### src/rtl/wb_cmd_initiator.sv
// Wishbone classic-cycle initiator: one bus cycle per command taken on a valid/ready port,
// with the result (read data or timeout error) returned on a valid/ready response port.
`timescale 1ns/1ps
module wb_cmd_initiator #(
    parameter int AW      = 32,
    parameter int DW      = 32,
    parameter int TIMEOUT = 255
) (
    input  logic            wb_clk_i,
    input  logic            wb_rst_i,
    input  logic            cmd_valid,
    output logic            cmd_ready,
    input  logic            cmd_we,
    input  logic [AW-1:0]   cmd_adr,
    input  logic [DW-1:0]   cmd_dat,
    input  logic [DW/8-1:0] cmd_sel,
    output logic            rsp_valid,
    input  logic            rsp_ready,
    output logic [DW-1:0]   rsp_dat,
    output logic            rsp_err,
    output logic            wbm_cyc_o,
    output logic            wbm_stb_o,
    output logic            wbm_we_o,
    output logic [DW/8-1:0] wbm_sel_o,
    output logic [AW-1:0]   wbm_adr_o,
    output logic [DW-1:0]   wbm_dat_o,
    input  logic [DW-1:0]   wbm_dat_i,
    input  logic            wbm_ack_i,
    output logic            busy
);

    // Handshakes: a transfer happens on a rising edge where valid && ready are both high;
    // valid and its payload stay stable until that edge, ready never depends on valid.
    typedef enum logic [1:0] {IDLE = 2'd0, BUS = 2'd1, RESP = 2'd2} state_t;

    state_t            state_q, state_d;
    logic [15:0]       cnt_q, cnt_d;
    logic              cmd_ready_d, rsp_valid_d, rsp_err_d, cyc_d, we_d, busy_d;
    logic [DW-1:0]     rsp_dat_d, dat_d;
    logic [AW-1:0]     adr_d;
    logic [DW/8-1:0]   sel_d;
    logic              accept, timeout_hit;

    assign accept      = cmd_valid && cmd_ready;
    assign timeout_hit = (cnt_q == 16'(TIMEOUT - 1));
    assign wbm_stb_o   = wbm_cyc_o;

    // State and every output are registered here
    always_ff @(posedge wb_clk_i or posedge wb_rst_i) begin
        if (wb_rst_i) begin
            state_q   <= IDLE;
            cnt_q     <= '0;
            cmd_ready <= 1'b1;
            rsp_valid <= 1'b0;
            rsp_dat   <= '0;
            rsp_err   <= 1'b0;
            wbm_cyc_o <= 1'b0;
            wbm_we_o  <= 1'b0;
            wbm_sel_o <= '0;
            wbm_adr_o <= '0;
            wbm_dat_o <= '0;
            busy      <= 1'b0;
        end else begin
            state_q   <= state_d;
            cnt_q     <= cnt_d;
            cmd_ready <= cmd_ready_d;
            rsp_valid <= rsp_valid_d;
            rsp_dat   <= rsp_dat_d;
            rsp_err   <= rsp_err_d;
            wbm_cyc_o <= cyc_d;
            wbm_we_o  <= we_d;
            wbm_sel_o <= sel_d;
            wbm_adr_o <= adr_d;
            wbm_dat_o <= dat_d;
            busy      <= busy_d;
        end
    end

    always_comb begin
        state_d = state_q;
        unique case (state_q)
            IDLE:    if (accept) state_d = BUS;
            BUS:     if (wbm_ack_i || timeout_hit) state_d = RESP;
            RESP:    if (rsp_ready) state_d = IDLE;
            default: state_d = IDLE;
        endcase
    end

    always_comb begin
        cnt_d       = cnt_q;
        cmd_ready_d = cmd_ready;
        rsp_valid_d = rsp_valid;
        rsp_dat_d   = rsp_dat;
        rsp_err_d   = rsp_err;
        cyc_d       = wbm_cyc_o;
        we_d        = wbm_we_o;
        sel_d       = wbm_sel_o;
        adr_d       = wbm_adr_o;
        dat_d       = wbm_dat_o;
        unique case (state_q)
            IDLE: begin
                if (accept) begin
                    cyc_d       = 1'b1;
                    we_d        = cmd_we;
                    sel_d       = cmd_sel;
                    adr_d       = cmd_adr;
                    dat_d       = cmd_dat;
                    cnt_d       = '0;
                    cmd_ready_d = 1'b0;
                end
            end
            BUS: begin
                // An ack on the last allowed cycle takes priority over the timeout
                if (wbm_ack_i) begin
                    cyc_d       = 1'b0;
                    rsp_dat_d   = wbm_we_o ? '0 : wbm_dat_i;
                    rsp_err_d   = 1'b0;
                    rsp_valid_d = 1'b1;
                end else if (timeout_hit) begin
                    cyc_d       = 1'b0;
                    rsp_dat_d   = '0;
                    rsp_err_d   = 1'b1;
                    rsp_valid_d = 1'b1;
                end else begin
                    cnt_d = cnt_q + 16'd1;
                end
            end
            RESP: begin
                if (rsp_ready) begin
                    rsp_valid_d = 1'b0;
                    rsp_err_d   = 1'b0;
                    rsp_dat_d   = '0;
                    cmd_ready_d = 1'b1;
                end
            end
            default: ;
        endcase
        busy_d = (state_d != IDLE);
    end

endmodule

### config.mk
export PLATFORM = ihp-sg13g2
export DESIGN_NAME = wb_cmd_initiator
export DESIGN_NICKNAME = d
export VERILOG_FILES = /design/src/rtl/wb_cmd_initiator.sv
export SDC_FILE = /design/constraint.sdc
export NUM_CORES = 1
export LEC_CHECK = 0
export ABC_AREA = 0
export BUFFER_PORTS_ARGS = -buffer_cell sg13g2_buf_2
export CORE_UTILIZATION = 40
export DETAILED_ROUTE_END_ITERATION = 6
export PLACE_DENSITY = 0.68
export SLEW_MARGIN = 20
export SYNTH_ARGS = -nofsm -noshare
export SYNTH_HDL_FRONTEND = slang
export SYNTH_SLANG_ARGS = --single-unit
### constraint.sdc
create_clock -name wb_clk_i -period 3.3 [get_ports wb_clk_i]
set_clock_uncertainty 0.1 [all_clocks]
set_input_delay 0.33 -clock wb_clk_i [delete_from_list [all_inputs] [get_ports wb_clk_i]]
set_output_delay 0.33 -clock wb_clk_i [all_outputs]
set_load 0.005 [all_outputs]
[After elaboration in Yosys (flattened, before gate mapping)]
Cells that the tools add are included.
Cells by class
  reductions and logical operators: 12
  mux-type cells: 26
  add/sub/neg operators: 1
  equal/unequal tests: 8
Operators with widths (count)
  32-bit two-way mux: 4
  32-bit case mux with 2 select lines: 1
  16-bit two-way mux: 3
  16-bit case mux with 2 select lines: 1
  16-bit by 1-bit adder with 16-bit output (second input constant): 1
  16-bit by 8-bit == test with 1-bit output (second input constant): 1
  1-bit two-way mux: 9
  3-bit AND reduction: 3
  2-bit inequality test (second input constant): 4
  1-bit case mux with 2 select lines: 4
  2-bit nonzero test: 4
  2-bit two-way mux: 3
  2-bit case mux with 3 select lines: 1
  4-bit AND reduction: 1
  3-bit inequality test (second input constant): 1
  2-bit by 1-bit == test with 1-bit output (second input constant): 1
  2-bit == test (second input constant): 1
  2-bit logical NOT: 1
  2-bit AND reduction: 1
  1-bit logical AND: 1
  1-bit logical OR: 1
Storage, ports and cells
  flip-flop bits (word level): 124
  logic and storage cells: 59
  output and inout port bits: 107
  bits of input ports: 106

[Logic depth before layout (Yosys ltp)]
Gate-level depths: netlist of run 1.
  depth after elaboration: 5
  gate-level depth with buffers: 7
  gate-level depth less buffers: 5

[Least setup slack after synthesis of run 1]
No wires, ideal clock.
  path kind: input to register
  start: in cmd_valid
  end: reg wbm_adr_o[0]
  path slack: 2001 ps
  required time: 3082 ps
  stages: 6
  data arrival time: 1081 ps
  path buffers: 3
  cell sequence: inv_1 > or4_1 > buf_1 > buf_1 > buf_1 > mux2_1
Between the ends
  cells in the longest elaborated chain, start to end: 2
Ends and longest elaborated chain
  from (decl): RTL line 11  | input logic cmd_valid,
  1-bit logical AND: RTL line 44  | assign accept = cmd_valid && cmd_ready;
  2-bit AND reduction (no line)
  to (signal assigned): RTL line 73  | wbm_adr_o <= adr_d;
  to (decl): RTL line 25  | output logic [AW-1:0] wbm_adr_o,
No other way between the ends.
A chain may end at the register's enable or synchronous reset.

[Final worst setup path of run 1]
  start: reg cnt_q[4]
  end: reg rsp_dat[23]
Between the ends
  cells in the longest elaborated chain, start to end: 3
Ends and longest elaborated chain
  from (decl): RTL line 37  | logic [15:0] cnt_q, cnt_d;
  from (signal assigned): RTL line 65  | cnt_q <= cnt_d;
  16-bit by 8-bit == test with 1-bit output: RTL line 45  | assign timeout_hit = (cnt_q == 16'(TIMEOUT - 1));
  3-bit inequality test (no line)
  3-bit AND reduction (no line)
  to (signal assigned): RTL line 68  | rsp_dat <= rsp_dat_d;
  to (decl): RTL line 19  | output logic [DW-1:0] rsp_dat,
No other way between the ends.

==> flow_summary.json, run 1 <==
{
  "cts-root-buf": "buf_8",
  "peakVddDrop_mv": 9.717,
  "setup_viol": 0,
  "critical_path_cell_count": 7,
  "ctsResizeCount": 0,
  "synth-warning-count": 1,
  "synth.distinct_cells": 30,
  "grt_util_all_layers_pct": 8.161,
  "initial_core_util_pct": 41.49,
  "ys_top_cells_by_count": "124 x dfrbpq_1, 75 x mux2_1, 51 x o21ai_1",
  "antenna_left": 0,
  "drv_fanout": 1,
  "taps": 0,
  "fin_area_mm2": 0.01316,
  "ys_ff_latch": 124,
  "finalNonFillerCells": 727,
  "violations": "fanout limit",
  "worst-r2r-setup-slack_ns": 1.43,
  "hold_buffers": 0,
  "tns_ns": 0,
  "wl_per_cell_um": 31.32,
  "cp.required_ns": 3.45,
  "reg2reg_to": "rsp_dat[23]",
  "diodes": 0,
  "endpoint": "rsp_dat[23]",
  "drt_iter0_drc": 240,
  "grt_pass1_wl_mm": 32.53,
  "routed_wl_mm": 22.77,
  "cp.arrival_ns": 2.02,
  "end_kind": "flop",
  "critical_path_class": "flop to flop",
  "fp.dieH_um": 187.5,
  "startpoint_type": "flop",
  "ios": 213,
  "insertion_delay_ns": 0.36,
  "outcome": "complete, but fails checks",
  "setup_ws_ns": 1.425,
  "max_freq_mhz": 533.4,
  "worstMarginPinSlew_ns": 0.6731,
  "power_density_mw_per_mm2": 479.5,
  "cp-startpoint": "cnt_q[4]",
  "num_vias": 4159,
  "path_max_fanout": 8,
  "p_leak_nw": 694.1,
  "grt_max_degree": 17,
  "n_fill_cell": 1132,
  "layout-drive-gt1-share_pct": 36.73,
  "htreeDepth": 5,
  "hp-class": "input port to flop",
  "area_growth_pct": 41.36,
  "hold_depth": 3,
  "placed_cells": 656,
  "maxCapViolCount": 0,
  "synth_area_leaders": "dfrbpq_1 65%, mux2_1 15%, o21ai_1 5.0%",
  "pre_cts_ws_ns": 1.452,
  "relSlewSlack_pct": 73.15,
  "cp_top_family": "compound AO/OA/AOI/OAI gates",
  "rsz0062_at_grt": "no",
  "antenna_found_initial": 0,
  "seq_area_frac_synth_pct": 65.26,
  "cp_cell_sequence": "nand4_1 > nor2b_2 > a21oi_1 > o21ai_1 > buf_1 > buf_1 > o21ai_1",
  "gp_congestion": 0.5791,
  "firstDrtPassIters": 4,
  "dpl.hpwl_mm": 16.99,
  "drc": 0,
  "die_x_um": 187.5,
  "rows": 39,
  "final_max_slew_viol_count": 0,
  "min_period_ns": 1.875,
  "critPathMaxStageDelay_ns": 0.39,
  "netlist.area_leader.share_pct": 65.26,
  "r2r_cells": 7,
  "worst-path-buf-inv": 2,
  "tritoncts": "done",
  "die_area_mm2": 0.03517,
  "placed_area_mm2": 0.01134,
  "yosysMostFrequentCell": "dfrbpq_1",
  "core_mm2": 0.02243,
  "grt_pass1_vias": 4381,
  "grt-ovfl-total": 0,
  "clk_pin_slew_ns": 0.02,
  "clk_path_buf_depth": 3,
  "netlist_area_mm2": 0.009308,
  "syn_nets": 528,
  "postCtsSetupRepairBufs": 0,
  "synth_flop_cell": "dfrbpq_1",
  "port_buffers": 212,
  "synth_cells": 422,
  "yosysTopAreaCell": "dfrbpq_1",
  "fin_crit_sh_pct": 56.81,
  "finalNetCount": 831,
  "finalHoldViolCount": 0,
  "timing.rr.start": "cnt_q[4]",
  "vias_per_cell": 5.721,
  "avgSynthCellArea_um2": 22.06,
  "hp-start": "wbm_dat_i[13]",
  "numCtsBuffers": 49,
  "crit_slowest_cell": "o21ai_1",
  "clock_sinks": 124
}
==> state kept, by name, indices dropped and copies added (netlist names), 2 cells and up <==
signal	count
wbm_sel_o	4
state_q	2
wbm_adr_o	32
wbm_dat_o	32
cnt_q	16
rsp_dat	32
==> worst min-delay path by stage <==
stage	slack [ns]	end
after floorplan	0.16	cnt_q[7]
after global placement	0.18	cnt_q[7]
after detailed placement	0.18	cnt_q[7]
after CTS	0.007	rsp_dat[19]
after global routing	-0.001	rsp_dat[31]
final	0.02	rsp_dat[13]
==> worst register-to-register path, stage by stage, from the launching register on <==
cell	delay [ns]
dfrbpq_1	0.22
nand4_1	0.29
nor2b_2	0.15
a21oi_1	0.14
o21ai_1	0.39
buf_1	0.21
buf_1	0.18
o21ai_1	0.09
==> placed cells by master (no fill, tap or decap), drive strengths merged <==
master,instances
a21o,5
a21oi,8
a221oi,1
a22oi,1
and2,8
and3,1
and4,3
buf,302
dfrbpq,124
dlygate4sd3,18
inv,52
mux2,75
nand2,40
nand2b,3
nand3,5
nand3b,1
nand4,3
nor2,11
nor2b,3
nor3,5
nor4,4
o21ai,51
or2,2
or4,1
==> final cells by class <==
type / count / area (um^2) / area share, %
flip-flops and latches: 124 / 6075 / 46.17
multi-input cells: 231 / 2780 / 21.13
repair buffers: 271 / 2517 / 19.13
clock buffers: 49 / 1504 / 11.43
inverters: 48 / 261.3 / 1.986
clock inverters: 4 / 21.77 / 0.1655
==> power by group <==
| group | switching, W | internal [W] |
|---|---|---|
| Clock | 0.000567 | 0.00144 |
| Sequential | 0.000228 | 0.00284 |
| Combinational | 0.000522 | 0.000712 |
| Total | 0.00132 | 0.00499 |
==> metrics by stage <==
step                      total power (W)  utilization (%)  hold WS, ns
after floorplan                  0.003656                -       0.1637
after global placement           0.004258            50.55       0.1800
after detailed placement         0.004293            50.55       0.1837
after CTS                        0.006313            57.35     0.007212
after global routing             0.006550            58.66    -0.001472
final                            0.006309            58.66      0.02028
==> cells by family (layout without fill, tap and decap cells) <==
kind of cell,Yosys count,in the layout,synth area share [%]
flip-flops,124,124,65.26
AO/OA/AOI/OAI,66,66,6.783
AND/OR/NAND/NOR,90,90,8.460
multiplexers,75,75,14.62
buffers and inverters,67,372,4.873
==> routing by layer <==
layer	routed length [um]	track usage (%)
Metal2	12870	21.26
Metal3	9452	12.39
Metal4	443	0
Metal5	10	0
No activity file was read; power rests on OpenSTA's default activity.
==> inputs of run 2 (changes only) <==
- clock period: 3.3 -> 1.8 ns (I/O delays scaled with it)
==> flow_summary.json, run 2 (synthesis results as in run 1) <==
{
  "p_leak_nw": 646.8,
  "outcome": "complete, but fails checks",
  "cp.required_ns": 1.95,
  "ctsResizeCount": 0,
  "insertion_delay_ns": 0.37,
  "cp-startpoint": "cnt_q[4]",
  "htreeDepth": 5,
  "critical_path_cell_count": 7,
  "n_fill_cell": 968,
  "clk_pin_slew_ns": 0.02,
  "drt_iter0_drc": 225,
  "wl_per_cell_um": 29.94,
  "layout_commonest_cell": "buf_2",
  "final_max_slew_viol_count": 0,
  "crit_slowest_cell": "nand4_1",
  "peakVddDrop_mv": 12.82,
  "cts-root-buf": "buf_8",
  "layout-drive-gt1-share_pct": 32.81,
  "routed_wl_mm": 24.64,
  "gp_congestion": 0.5797,
  "maxCapViolCount": 0,
  "startpoint_type": "flop",
  "tritoncts": "done",
  "cp_top_family": "simple AND/OR/NAND/NOR gates",
  "postCtsSetupRepairBufs": 0,
  "antenna_left": 0,
  "end_kind": "flop",
  "grt_max_degree": 17,
  "critical_path_class": "flop to flop",
  "firstDrtPassIters": 6,
  "drc": 0,
  "r2r_cells": 7,
  "cp_cell_sequence": "nand4_1 > nor2b_2 > a21oi_1 > o21ai_1 > buf_1 > buf_1 > o21ai_1",
  "grt_pass1_wl_mm": 37.06,
  "clk_path_buf_depth": 3,
  "port_buffers": 212,
  "die_x_um": 187.5,
  "finalHoldViolCount": 0,
  "relSlewSlack_pct": 84.69,
  "vias_per_cell": 5.555,
  "largestRegisters": "rsp_dat x32, wbm_adr_o x32, wbm_dat_o x32",
  "num_vias": 4572,
  "layout_common_cells": "214 x buf_2, 124 x dfrbpq_1, 104 x dlygate4sd3_1, 75 x mux2_1",
  "dpl.hpwl_mm": 16.44,
  "rsz0062_at_grt": "no",
  "critPathMaxStageDelay_ns": 0.28,
  "initial_core_util_pct": 41.49,
  "path_max_fanout": 8,
  "hold_depth": 5,
  "min_period_ns": 1.608,
  "drv_fanout": 1,
  "finalNetCount": 927,
  "taps": 0,
  "area_growth_pct": 57.35,
  "numCtsBuffers": 49,
  "violations": "fanout limit",
  "worst-path-buf-inv": 2,
  "total_power_w": 0.01174,
  "die_area_mm2": 0.03517,
  "power_density_mw_per_mm2": 801.4,
  "tns_ns": 0,
  "fp.dieH_um": 187.5,
  "grt_util_all_layers_pct": 9.352,
  "hp-class": "input port to flop",
  "cp.arrival_ns": 1.75,
  "clock_sinks": 124,
  "fin_crit_sh_pct": 89.32,
  "diodes": 0,
  "worstMarginPinSlew_ns": 0.3840,
  "setup_viol": 0,
  "hold_buffers": 104,
  "core_mm2": 0.02243,
  "ios": 213,
  "hp-start": "cmd_valid",
  "grt_pass1_vias": 4812,
  "antenna_found_initial": 0,
  "rows": 39,
  "timing.rr.start": "cnt_q[4]",
  "grt-ovfl-total": 0,
  "max_freq_mhz": 622.0
}
## run 2: cell count changes in the layout (fill, tap and decap cells not counted), sizes merged
cell	before	now
dlygate4sd3	18	104
buf	302	312
## run 2: worst reg2reg max path: stages, from the launching register on
cell	delay (ns)
dfrbpq_1	0.22
nand4_1	0.28
nor2b_2	0.15
a21oi_1	0.11
o21ai_1	0.13
buf_1	0.19
buf_1	0.21
o21ai_1	0.10
## run 2: where the power goes
part	switching (W)	total [W]	internal [W]
Combinational	0.00103	0.00245	0.00142
Clock	0.00105	0.00368	0.00264
Sequential	0.000391	0.00560	0.00521
## run 2: stage by stage
stage / setup WS [ns] / util, % / hold slack [ns] / instances / cell area, um^2
floorplan: 0.2248 / - / 0.1637 / 422 / 9310
global placement: 0.2521 / 50.92 / 0.1793 / 666 / 11420
detailed placement: 0.2157 / 50.92 / 0.1796 / 666 / 11420
CTS: 0.2108 / 65.29 / 0.1351 / 823 / 14650
global route: 0.09017 / 65.29 / 0.1259 / 823 / 14650
finish: 0.1923 / 65.29 / 0.1573 / 823 / 14650
## run 2: final cells by class
| class | count | area (um^2) | area share, % |
|---|---|---|---|
| multi-input cells | 231 | 2780 | 18.98 |
| repair buffers | 367 | 4003 | 27.33 |
| flip-flops and latches | 124 | 6075 | 41.48 |
| clock inverters | 4 | 21.77 | 0.1487 |
| clock buffers | 49 | 1504 | 10.27 |
| inverters | 48 | 263.1 | 1.796 |
## run 2: layer usage
| metal | wire length [um] | part of all wire (%) | vias up | GRT usage, % |
|---|---|---|---|---|
| Metal1 | - | - | 2319 | - |
| Metal2 | 14720 | 60 | 2148 | 26.37 |
| Metal3 | 9431 | 38 | 105 | 12.65 |
| Metal4 | 487 | 2.0 | 0 | 0 |
| Metal5 | 0 | 0 | - | 0 |
## run 2: worst paths after layout
check	endpoint	slack (ns)
max in group asynchronous	wbm_adr_o[11]	0.62
hold reg to reg	rsp_valid	0.19
setup reg to reg	rsp_dat[3]	0.19
min in group asynchronous	rsp_dat[6]	0.37
hold / removal	cmd_ready	0.16
setup / recovery	rsp_dat[3]	0.19
